<file path="src/rtl/cegen_pkg.sv">
// cegen_pkg: shared definitions for the programmable clock-enable generator.
//   ch_w(n)     : width of a channel index for n channels, at least 1 bit
//   DEF_NUM_CH  : default number of enable channels
//   DEF_DIV_W   : default divisor register width
//   ch_state_t  : per-channel state {div, nxt, pend, cnt} at the default width
package cegen_pkg;

    localparam int DEF_NUM_CH = 4;
    localparam int DEF_DIV_W  = 8;

    // Channel index width; a single channel still needs a 1-bit select.
    function automatic int ch_w(input int n);
        int w;
        if (n > 1) begin
            w = $clog2(n);
        end else begin
            w = 1;
        end
        return w;
    endfunction

    typedef struct packed {
        logic [DEF_DIV_W-1:0] div;
        logic [DEF_DIV_W-1:0] nxt;
        logic                 pend;
        logic [DEF_DIV_W-1:0] cnt;
    } ch_state_t;

endpackage

</file>
<file path="src/rtl/ce_channel.sv">
// ce_channel: one programmable enable channel.
//   clk, reset_n : system clock, asynchronous active-low reset
//   run          : global run flag (counting allowed)
//   hold_eff     : effective freeze request (0 when hold support is compiled out)
//   sync         : restart counter at 0
//   wr_hit       : divisor write addressed to this channel
//   wr_div       : new divisor (period-1)
//   ce_p, ce_n   : enables at cnt==0 and cnt==(div+1)>>1
//   pending      : a written divisor is waiting for the period boundary
// The layout mirrors cegen_pkg::ch_state_t, sized by DIV_W here.
module ce_channel
    import cegen_pkg::*;
#(
    parameter int               DIV_W     = DEF_DIV_W,
    parameter logic [DIV_W-1:0] RESET_DIV = {DIV_W{1'b0}}
) (
    input  logic             clk,
    input  logic             reset_n,
    input  logic             run,
    input  logic             hold_eff,
    input  logic             sync,
    input  logic             wr_hit,
    input  logic [DIV_W-1:0] wr_div,
    output logic             ce_p,
    output logic             ce_n,
    output logic             pending
);

    typedef struct packed {
        logic [DIV_W-1:0] div;
        logic [DIV_W-1:0] nxt;
        logic             pend;
        logic [DIV_W-1:0] cnt;
    } state_t;

    state_t           st_r;
    state_t           st_nx_s;
    logic             adv_s;
    logic             term_s;
    logic             apply_s;
    logic [DIV_W:0]   half_s;

    assign adv_s   = run & ~hold_eff;
    assign term_s  = (st_r.cnt == st_r.div);
    // The divisor only changes on an edge that actually closes a period.
    assign apply_s = adv_s & term_s;
    assign half_s  = ({1'b0, st_r.div} + {{DIV_W{1'b0}}, 1'b1}) >> 1;

    // Next-state: pending capture, boundary apply, counter advance.
    always_comb begin
        st_nx_s = st_r;
        if (wr_hit) begin
            st_nx_s.nxt = wr_div;
        end else begin
            st_nx_s.nxt = st_r.nxt;
        end
        if (apply_s) begin
            // A write landing on the terminal edge takes effect directly.
            if (wr_hit) begin
                st_nx_s.div = wr_div;
            end else if (st_r.pend) begin
                st_nx_s.div = st_r.nxt;
            end else begin
                st_nx_s.div = st_r.div;
            end
            st_nx_s.pend = 1'b0;
        end else if (wr_hit) begin
            st_nx_s.pend = 1'b1;
        end else begin
            st_nx_s.pend = st_r.pend;
        end
        if (sync) begin
            st_nx_s.cnt = {DIV_W{1'b0}};
        end else if (adv_s) begin
            if (term_s) begin
                st_nx_s.cnt = {DIV_W{1'b0}};
            end else begin
                st_nx_s.cnt = st_r.cnt + {{(DIV_W-1){1'b0}}, 1'b1};
            end
        end else begin
            st_nx_s.cnt = st_r.cnt;
        end
    end

    // Channel state register.
    always_ff @(posedge clk or negedge reset_n) begin
        if (!reset_n) begin
            st_r.div  <= RESET_DIV;
            st_r.nxt  <= RESET_DIV;
            st_r.pend <= 1'b0;
            st_r.cnt  <= {DIV_W{1'b0}};
        end else begin
            st_r <= st_nx_s;
        end
    end

    // Enables decode registered state; only hold reaches them combinationally.
    assign ce_p    = adv_s & (st_r.cnt == {DIV_W{1'b0}});
    assign ce_n    = adv_s & (st_r.div != {DIV_W{1'b0}}) & ({1'b0, st_r.cnt} == half_s);
    assign pending = st_r.pend;

endmodule

</file>
<file path="src/rtl/ce_generator_prog.sv">
// ce_generator_prog: NUM_CH independent clock-enable pairs with runtime
// divisors applied at period boundaries.
//   clk, reset_n : system clock, asynchronous active-low reset
//   wr_en/wr_ch/wr_div : single-cycle divisor write (out-of-range wr_ch ignored)
//   sync         : restart all channel counters
//   hold         : freeze all channels; functional only when the macro
//                  CEGEN_HOLD_EN is defined, otherwise ignored
//   ce_p, ce_n, pending : per-channel outputs
module ce_generator_prog
    import cegen_pkg::*;
#(
    parameter int                      NUM_CH    = DEF_NUM_CH,
    parameter int                      DIV_W     = DEF_DIV_W,
    parameter logic [NUM_CH*DIV_W-1:0] RESET_DIV = {8'd63, 8'd15, 8'd15, 8'd3}
) (
    input  logic                      clk,
    input  logic                      reset_n,
    input  logic                      wr_en,
    input  logic [ch_w(NUM_CH)-1:0]   wr_ch,
    input  logic [DIV_W-1:0]          wr_div,
    input  logic                      sync,
    input  logic                      hold,
    output logic [NUM_CH-1:0]         ce_p,
    output logic [NUM_CH-1:0]         ce_n,
    output logic [NUM_CH-1:0]         pending
);

    localparam int CH_W = ch_w(NUM_CH);

    logic              run_r;
    logic              hold_eff_s;
    logic [NUM_CH-1:0] wr_hit_s;

`ifdef CEGEN_HOLD_EN
    assign hold_eff_s = hold;
`else
    logic unused_hold_s;
    assign hold_eff_s    = 1'b0;
    assign unused_hold_s = hold;
`endif

    // Run flag: set on the first edge after reset release so no channel
    // emits a partial pulse out of reset.
    always_ff @(posedge clk or negedge reset_n) begin
        if (!reset_n) begin
            run_r <= 1'b0;
        end else begin
            run_r <= 1'b1;
        end
    end

    genvar i;
    generate
        for (i = 0; i < NUM_CH; i++) begin : g_ch
            // Indices >= NUM_CH never match, so such writes are dropped.
            assign wr_hit_s[i] = wr_en & (wr_ch == CH_W'(i));

            ce_channel #(
                .DIV_W     (DIV_W),
                .RESET_DIV (RESET_DIV[i*DIV_W +: DIV_W])
            ) u_ch (
                .clk      (clk),
                .reset_n  (reset_n),
                .run      (run_r),
                .hold_eff (hold_eff_s),
                .sync     (sync),
                .wr_hit   (wr_hit_s[i]),
                .wr_div   (wr_div),
                .ce_p     (ce_p[i]),
                .ce_n     (ce_n[i]),
                .pending  (pending[i])
            );
        end
    endgenerate

endmodule

</file>
<file path="config.mk">
export PLATFORM = ihp-sg13g2
export DESIGN_NAME = ce_generator_prog
export DESIGN_NICKNAME = d
export VERILOG_FILES = /design/src/rtl/cegen_pkg.sv /design/src/rtl/ce_channel.sv /design/src/rtl/ce_generator_prog.sv
export SDC_FILE = /design/constraint.sdc
export NUM_CORES = 1
export LEC_CHECK = 0
export ABC_AREA = 0
export BUFFER_PORTS_ARGS = -buffer_cell sg13g2_buf_2
export CORE_MARGIN = 18
export CORE_UTILIZATION = 40
export DETAILED_ROUTE_END_ITERATION = 10
export PLACE_DENSITY = 0.58
export SLEW_MARGIN = 5
export SYNTH_ARGS = -nofsm -noshare
export SYNTH_HDL_FRONTEND = slang
export SYNTH_HIERARCHICAL = 1
export SYNTH_SLANG_ARGS = --single-unit
</file>
<file path="constraint.sdc">
create_clock -name clk -period 1.4 [get_ports clk]
set_clock_uncertainty 0.1 [all_clocks]
set_input_delay 0.14 -clock clk [delete_from_list [all_inputs] [get_ports clk]]
set_output_delay 0.14 -clock clk [all_outputs]
set_load 0.005 [all_outputs]
</file>
==> impl_metrics.json, run 1 <==
{
  "crit_fanout": 3,
  "crit_required_ns": 1.16,
  "viasPerCell": 6.20,
  "grt_first_pass_wirelength_um": 30400,
  "muxShareOfSynthArea": 0.101,
  "cts_max_level": 4,
  "clock.fmax_mhz": 617,
  "die-area_um2": 39600,
  "synthSimpleGateAreaFrac": 0.195,
  "grt_pass1_vias": 4866,
  "clk_latency_ns": 0.30,
  "holdPathStages": 2,
  "drcViolationCount": 0,
  "gp_congestion": 0.464,
  "n_tap_cell": 0,
  "area_growth_pct": 18.8,
  "reg2regPathDepth": 8,
  "crit_chain": "nor4_2 > and4_1 > mux2_1 > mux2_1 > nor4_2 > buf_2",
  "end_kind": "output port",
  "finalCritPeriodShare": 1.16,
  "worstMarginPinSlew_ns": 0.248,
  "path_buf_inv": 1,
  "relSlewSlack": 0.901,
  "finalInstanceArea_um2": 12600,
  "ys_seq_area_frac": 0.465,
  "grt.overflow.total": 0,
  "drv_slew": 0,
  "dp.cells": 686,
  "syn_area_per_cell_um2": 18.1,
  "synthCells": 587,
  "grt_usage": 0.0654,
  "fanout_violations": 1,
  "fp-row-count": 42,
  "ant_nets": 0,
  "fin_crit_ns": 1.62,
  "drive_gt1_frac": 0.179,
  "setup_violations": 5,
  "cts.sinks": 101,
  "synth_compound_area_frac": 0.0783,
  "setup.worst_path.class": "register to output port",
  "startpoint_type": "register",
  "setup_slack_ns": -0.222,
  "die_x_um": 199,
  "die_y_um": 199,
  "critPathArrivalTime_ns": 1.38,
  "whs_ns": 0.00283,
  "wl_um": 18700,
  "fp.coreArea_um2": 25800,
  "wire_per_inst_um": 25.2,
  "antenna_found_initial": 0,
  "cpMaxStageDelayCell": "and4_1",
  "fin_total_pwr_mw": 7.46,
  "grt_max_degree": 17,
  "finalNonFillerCells": 743,
  "synth_seq_cells": 101,
  "clkTransAtPathRegs_ns": 0.03,
  "outcome": "finished, violations left",
  "first_iter_violations": 238,
  "synth_area_leaders": "dfrbpq_1 47%, mux2_1 9.7%, xor2_1 5.5%",
  "final_util": 0.489,
  "nets": 749,
  "p_leak_nw": 904,
  "postPlaceCellArea_um2": 11300,
  "yosys.area.top_type": "dfrbpq_1",
  "num_antenna_cells": 0,
  "ys_warn_count": 7,
  "violations": "fanout limit, setup timing",
  "synth_ff_type": "dfrbpq_1",
  "p_per_area_nw_per_um2": 590,
  "synth_xor_area_frac": 0.102,
  "syn-cell-area_um2": 10600,
  "peakVddDrop_uv": 18300,
  "ios": 27,
  "drt_first_pass_iters": 4,
  "finalHoldViolations": 0,
  "port_buffers": 25,
  "cts-root-buf": "buf_8",
  "start_util": 0.412,
  "hold_path.class": "input pin to register",
  "numCtsBuffers": 17,
  "mostFrequentLayoutCell": "dfrbpq_1",
  "cap_violations": 0,
  "synth.distinct_cells": 42,
  "cpLargestDelayFamily": "simple AND/OR/NAND/NOR gates",
  "synth_comb_area_leader": "simple AND/OR/NAND/NOR gates",
  "tritoncts": "done",
  "rsz0062_at_grt": "true",
  "layout_common_cells": "88 x dfrbpq_1, 81 x buf_1, 57 x mux2_1",
  "vias": 4604,
  "slowest_delay_ns": 0.20,
  "clk_path_buf_depth": 2,
  "dp_hpwl_um": 14100,
  "synth_top_cell_area_share": 0.465,
  "worst-path-stages": 6
}
-- path summary, 6_finish.rpt --
kind,end,startpoint,slack (ns)
max in group asynchronous,g_ch[0].u_ch/st_r[3],reset_n,0.42
setup / recovery,ce_n[1],g_ch[1].u_ch/st_r[19],-0.22
min in group asynchronous,g_ch[3].u_ch/st_r[5],reset_n,0.33
setup reg to reg,g_ch[0].u_ch/st_r[0],g_ch[0].u_ch/st_r[19],-0.01
hold / removal,g_ch[0].u_ch/st_r[12],wr_div[3],0.003
hold reg to reg,g_ch[3].u_ch/st_r[9],g_ch[3].u_ch/st_r[9],0.21
-- cell type report --
class                           count  area (µm²)
Fill cell                        1481       13200
Multi-Input combinational cell    429        5190
Sequential cell                   101        4970
Timing Repair Buffer              152        1470
Clock buffer                       17         749
Inverter                           24         142
Tie cell                            9        65.3
Clock inverter                     11        59.9
-- Yosys cell counts, drive strengths merged (13+ instances only) --
library cell    n
dfrbpq        101
mux2           59
nor2           52
a21oi          48
xor2           40
xnor2          35
buf            31
nand2          26
nor4           26
inv            24
nand3          21
o21ai          19
nand2b         14
nor2b          13
-- per-layer routing --
layer   global-route usage  up-vias  wire [µm]
Metal1                   -     2422          -
Metal2               0.161     2083      10100
Metal3               0.105       99       8060
Metal4             0.00123        0        565
Metal5                   0        -          0
-- registers in the layout, indices dropped and copies added, names as in the netlist --
signal,count
g_ch.u_ch/st_r,96
run_r,1
g_ch.u_ch/pending,4
-- cell families after synthesis --
| family | Yosys count |
|---|---|
| buf+inv | 55 |
| other cells | 2 |
| mux | 59 |
| flops | 101 |
| xor+xnor | 75 |
| simple gates | 211 |
| compound gates | 84 |
-- stage by stage --
| stage | setup slack, ns | TNS (ns) |
|---|---|---|
| 3_5_place_dp | 0.0342 | 0 |
| 5_1_grt | -0.312 | -2.00 |
| 4_1_cts | -0.238 | -0.743 |
| 6_report | -0.222 | -0.714 |
| 2_1_floorplan | 0.0389 | 0 |
| 3_3_place_gp | 0.0129 | 0 |
-- report_power, final --
group | total (mW) | internal (mW) | switching [mW]
registers | 4.22 | 4.15 | 0.0774
logic | 0.633 | 0.315 | 0.318
clock network | 2.60 | 1.73 | 0.868
total | 7.46 | 6.19 | 1.26
-- timing repair --
action                                  in CTS  in global routing
resized for setup                           35                 23
pin swaps                                   18                 21
endpoints found under the setup margin       5                 36
hold buffers                                 8                  0
gates cloned                                 0                  0
hold endpoints to repair                    23                  0
setup buffers                               12                 12
(Power assumes the default switching activity.)
==> inputs of run 2 (changes only) <==
--- a/config.mk
+++ b/config.mk
@@ -10,7 +10,7 @@
 export CORE_MARGIN = 18
 export CORE_UTILIZATION = 40
 export DETAILED_ROUTE_END_ITERATION = 10
-export PLACE_DENSITY = 0.58
+export PLACE_DENSITY = 0.6
 export SLEW_MARGIN = 5
 export SYNTH_ARGS = -nofsm -noshare
 export SYNTH_HDL_FRONTEND = slang
==> impl_metrics.json, run 2 (synthesis results as in run 1) <==
{
  "outcome": "finished, violations left",
  "violations": "fanout limit, setup timing",
  "n_tap_cell": 0,
  "first_iter_violations": 226,
  "crit_fanout": 3,
  "whs_ns": 0.0116,
  "nFillCells": 1462,
  "gp_congestion": 0.461,
  "grt_first_pass_wirelength_um": 30500,
  "finalCritPeriodShare": 1.15,
  "route.metal3.wl_um": 7870,
  "cpMaxStageDelayCell": "dfrbpq_2",
  "crit_chain": "nor4_2 > and4_1 > buf_1 > xnor2_1 > mux2_1 > nor4_2 > buf_2",
  "worstMarginPinSlew_ns": 0.232,
  "max_flop_register": "g_ch.u_ch/st_r",
  "ios": 27,
  "cts-root-buf": "buf_8",
  "cts.sinks": 101,
  "setup_violations": 4,
  "antenna_found_initial": 0,
  "seqCellArea_um2": 4980,
  "p_per_area_nw_per_um2": 585,
  "cap_violations": 0,
  "worst-path-stages": 7,
  "peakVddDrop_uv": 5480,
  "grt_pass1_vias": 4845,
  "port_buffers": 25,
  "mostFrequentLayoutCell": "buf_1",
  "dpl_worst_slack_ns": 0.0239,
  "num_antenna_cells": 0,
  "p_leak_nw": 899,
  "clk_latency_ns": 0.30,
  "clk_path_buf_depth": 2,
  "relSlewSlack": 0.907,
  "drcViolationCount": 0,
  "grt.overflow.total": 0,
  "drv_slew": 0,
  "grt_usage": 0.0655,
  "path_buf_inv": 2,
  "clock.fmax_mhz": 621,
  "cts_max_level": 4,
  "fp-row-count": 42,
  "wl_um": 18800,
  "setup_slack_ns": -0.210,
  "area_growth_pct": 19.6,
  "cpLargestDelayFamily": "simple AND/OR/NAND/NOR gates",
  "crit_required_ns": 1.16,
  "wire_per_inst_um": 25.0,
  "routedLengthmetal2_um": 10500,
  "vias": 4671,
  "multi_input_area_um2": 5190,
  "die_x_um": 199,
  "finalInstanceArea_um2": 12700,
  "reg2reg_slack_ns": 0.08,
  "slowest_delay_ns": 0.20,
  "route.metal4.wl_um": 364,
  "fin_crit_ns": 1.61,
  "largest_register_ffs": 96,
  "startpoint_type": "register",
  "rsz0062_at_grt": "true",
  "postPlaceCellArea_um2": 11300,
  "numCtsBuffers": 17,
  "finalNonFillerCells": 752,
  "fp.coreArea_um2": 25800,
  "grt_max_degree": 17,
  "worst_path_most_repeated_cell": "nor4_2",
  "fin_total_pwr_mw": 7.45,
  "die-area_um2": 39600,
  "end_kind": "output port",
  "finalHoldViolations": 0,
  "ant_nets": 0,
  "reg2regPathDepth": 6,
  "clkTransAtPathRegs_ns": 0.03,
  "tns_ns": -0.615,
  "start_util": 0.412,
  "tritoncts": "done",
  "layout_common_cells": "92 x buf_1, 84 x dfrbpq_1, 57 x mux2_1",
  "nets": 758,
  "drt_first_pass_iters": 6,
  "viasPerCell": 6.21,
  "dp.cells": 694,
  "drive_gt1_frac": 0.180,
  "dr.max_layer_used": "Metal4",
  "critPathArrivalTime_ns": 1.37,
  "setup.worst_path.class": "register to output port",
  "hold_path.class": "input pin to asynchronous set/reset pin",
  "final_util": 0.493,
  "fanout_violations": 1,
  "die_y_um": 199,
  "dp_hpwl_um": 14000
}
-- run 2: cell count changes in the layout (fill, tap and decap cells not counted), sizes merged --
| cell | previous run | this run |
|---|---|---|
| buf | 161 | 169 |
| dlygate4sd3 | 8 | 9 |
-- run 2: layout make-up --
cell class                 instances  area share
multi-input combinational        429       0.408
sequential                       101       0.391
timing repair buffer             161       0.121
clock buffer                      17      0.0589
inverter                          24      0.0111
tie                                9     0.00513
clock inverter                    11     0.00471
-- run 2: layer usage --
metal   up-vias  global-route usage
Metal4        0                   0
Metal5        -                   0
Metal2     2144               0.170
Metal3       79              0.0995
Metal1     2448                   -
-- run 2: path summary, 6_finish.rpt --
check,start,end
worst max-delay path,g_ch[1].u_ch/st_r[20],ce_n[1]
worst min-delay path,reset_n,g_ch[0].u_ch/st_r[15]
worst max register to register,g_ch[3].u_ch/st_r[20],g_ch[3].u_ch/st_r[19]
worst min register to register,g_ch[0].u_ch/st_r[10],g_ch[0].u_ch/st_r[10]
max in group asynchronous,reset_n,g_ch[1].u_ch/st_r[12]
min in group clk,wr_ch[0],g_ch[0].u_ch/pending
-- run 2: what timing repair did --
action,CTS,global route
setup buffers,17,5
resized for setup,38,26
gates cloned,0,0
hold endpoints to repair,23,0
hold buffers,9,0
pin swaps,16,20
endpoints found under the setup margin,5,48
-- run 2: power by group --
group | switching [mW] | internal (mW)
Sequential | 0.0667 | 4.15
Combinational | 0.326 | 0.306
Clock | 0.866 | 1.73
==> inputs of run 3 (changes only) <==
--- a/config.mk
+++ b/config.mk
@@ -5,7 +5,7 @@
 export SDC_FILE = /design/constraint.sdc
 export NUM_CORES = 1
 export LEC_CHECK = 0
-export ABC_AREA = 0
+export ABC_AREA = 1
 export BUFFER_PORTS_ARGS = -buffer_cell sg13g2_buf_2
 export CORE_MARGIN = 18
 export CORE_UTILIZATION = 40
==> impl_metrics.json, run 3 <==
{
  "r2r-start": "g_ch[2].u_ch/st_r[18]",
  "routedLengthmetal2_um": 11300,
  "fanout_violations": 1,
  "end_kind": "output port",
  "synth_seq_cells": 101,
  "yosys.area.top_type": "dfrbpq_1",
  "reg2regPathDepth": 11,
  "layout_common_cells": "132 x nand2_1, 94 x inv_1, 85 x nor2_1",
  "whs_ns": 0.0157,
  "grt_usage": 0.0703,
  "cts.sinks": 101,
  "fp.coreArea_um2": 25800,
  "route.metal3.wl_um": 8440,
  "synth.distinct_cells": 30,
  "gp_congestion": 0.455,
  "slowest_delay_ns": 0.20,
  "grt_first_pass_wirelength_um": 33100,
  "finalCritPeriodShare": 1.11,
  "dp.cells": 825,
  "wl_um": 20200,
  "ys_warn_count": 7,
  "peakVddDrop_uv": 5370,
  "dp_hpwl_um": 15000,
  "area_growth_pct": 19.0,
  "drt_first_pass_iters": 4,
  "fp-row-count": 42,
  "synthCells": 740,
  "violations": "fanout limit, setup timing",
  "ys_seq_area_frac": 0.466,
  "synth_area_leaders": "dfrbpq_1 47%, nand2_1 9.4%, nor2_1 6.4%",
  "setup_violations": 4,
  "first_iter_violations": 268,
  "setup.worst_path.class": "register to output port",
  "fin_crit_ns": 1.56,
  "p_leak_nw": 889,
  "syn-cell-area_um2": 10600,
  "die_x_um": 199,
  "crit_chain": "nor2_2 > nand4_1 > buf_2 > nand3_1 > nand2_1 > nor2_2 > nand3_1 > nor2_1 > buf_2",
  "numCtsBuffers": 17,
  "die_y_um": 199,
  "start_util": 0.411,
  "drv_slew": 0,
  "postPlaceCellArea_um2": 11200,
  "finalHoldViolations": 0,
  "rsz0062_at_grt": "true",
  "finalNonFillerCells": 900,
  "cpLargestDelayFamily": "simple AND/OR/NAND/NOR gates",
  "cts-root-buf": "buf_8",
  "grt_max_degree": 17,
  "tritoncts": "done",
  "antenna_found_initial": 0,
  "cts_max_level": 4,
  "drive_gt1_frac": 0.177,
  "outcome": "finished, violations left",
  "syn_area_per_cell_um2": 14.4,
  "mostFrequentLayoutCell": "nand2_1",
  "route.metal4.wl_um": 369,
  "cpMaxStageDelayCell": "dfrbpq_2",
  "port_buffers": 25,
  "setup_slack_ns": -0.158,
  "startpoint_type": "register",
  "grt.overflow.total": 0,
  "ios": 27,
  "cap_violations": 0,
  "clock.fmax_mhz": 642,
  "largest_register_ffs": 96,
  "clk_path_buf_depth": 2,
  "holdPathStages": 2,
  "synthTopCellsByCount": "137 x nand2_1, 101 x dfrbpq_1, 94 x nor2_1, 89 x inv_1, 67 x a21oi_1",
  "vias": 5231,
  "n_tap_cell": 0,
  "path_buf_inv": 2,
  "tns_ns": -0.537,
  "crit_fanout": 5,
  "hold_start": "wr_div[6]",
  "clk_latency_ns": 0.30,
  "finalInstanceArea_um2": 12600,
  "clkTransAtPathRegs_ns": 0.03,
  "worstMarginPinSlew_ns": 0.239,
  "grt_pass1_vias": 5414,
  "reg2reg_slack_ns": 0.07,
  "critPathArrivalTime_ns": 1.32,
  "nets": 906,
  "ant_nets": 0,
  "crit_required_ns": 1.16,
  "wire_per_inst_um": 22.4,
  "drcViolationCount": 0,
  "holdPathEnd": "g_ch[2].u_ch/st_r[15]",
  "hold_path.class": "input pin to register",
  "max_flop_register": "g_ch.u_ch/st_r",
  "synth_top_cell_area_share": 0.466,
  "yosysMostFrequentCell": "nand2_1",
  "relSlewSlack": 0.905,
  "synth_ff_type": "dfrbpq_1",
  "die-area_um2": 39600,
  "p_per_area_nw_per_um2": 647,
  "viasPerCell": 5.81,
  "num_antenna_cells": 0,
  "r2r-end": "g_ch[2].u_ch/st_r[21]"
}
[run 3: cells by family after synthesis]
logic type | count (synthesis) | synth area share
other | 2 | 0.00137
DFF | 101 | 0.466
buffers and inverters | 104 | 0.0635
AOI/OAI and AO/OA | 81 | 0.0697
and+or+nand+nor | 392 | 0.314
muxes | 10 | 0.0171
xor gates and xnor gates | 50 | 0.0683
[run 3: worst max path at each step]
stage,from,to,slack [ns],depth (start not counted)
2_1_floorplan,g_ch[0].u_ch/st_r[20],g_ch[0].u_ch/st_r[23],0.26,7
3_3_place_gp,g_ch[3].u_ch/st_r[17],ce_n[3],0.07,10
3_5_place_dp,g_ch[3].u_ch/st_r[17],ce_n[3],0.03,10
4_1_cts,g_ch[3].u_ch/st_r[17],ce_n[3],-0.17,10
5_1_grt,g_ch[3].u_ch/st_r[17],ce_n[3],-0.33,10
6_report,g_ch[0].u_ch/st_r[18],ce_n[0],-0.16,9
[run 3: power by group]
group / total [mW] / internal [mW] / switching, mW
registers: 4.42 / 4.23 / 0.185
clock network: 2.59 / 1.73 / 0.858
logic: 1.17 / 0.501 / 0.672
[run 3: cell type report]
| class | instances | area [µm²] |
|---|---|---|
| clock inverter | 11 | 59.9 |
| multi-input combinational | 533 | 5080 |
| sequential | 101 | 4980 |
| tie | 5 | 36.3 |
| timing repair buffer | 138 | 1190 |
| fill | 1554 | 13200 |
| clock buffer | 17 | 749 |
| inverter | 95 | 546 |
[run 3: stage by stage]
step / worst slack [ns] / util / total power, mW
after floorplan: 0.261 / - / 5.20
after global placement: 0.0666 / 0.434 / 5.48
after detailed placement: 0.0321 / 0.434 / 5.52
after CTS: -0.174 / 0.480 / 8.16
after global routing: -0.327 / 0.489 / 8.54
final: -0.158 / 0.489 / 8.18
[run 3: repair_timing]
item | 4_1_cts | 5_1_grt
setup endpoints to repair | 4 | 35
pin swaps | 15 | 17
endpoints found under the hold margin | 18 | 1
resized for setup | 31 | 31
hold buffers | 6 | 1
setup buffers | 26 | 15
[run 3: per-layer routing]
layer   up-vias  global-route usage  part of all wire
Metal5        -                   0           0.00069
Metal4        3            0.000560             0.018
Metal3       67               0.109              0.42
Metal2     2397               0.180              0.56
Metal1     2764                   -                 -
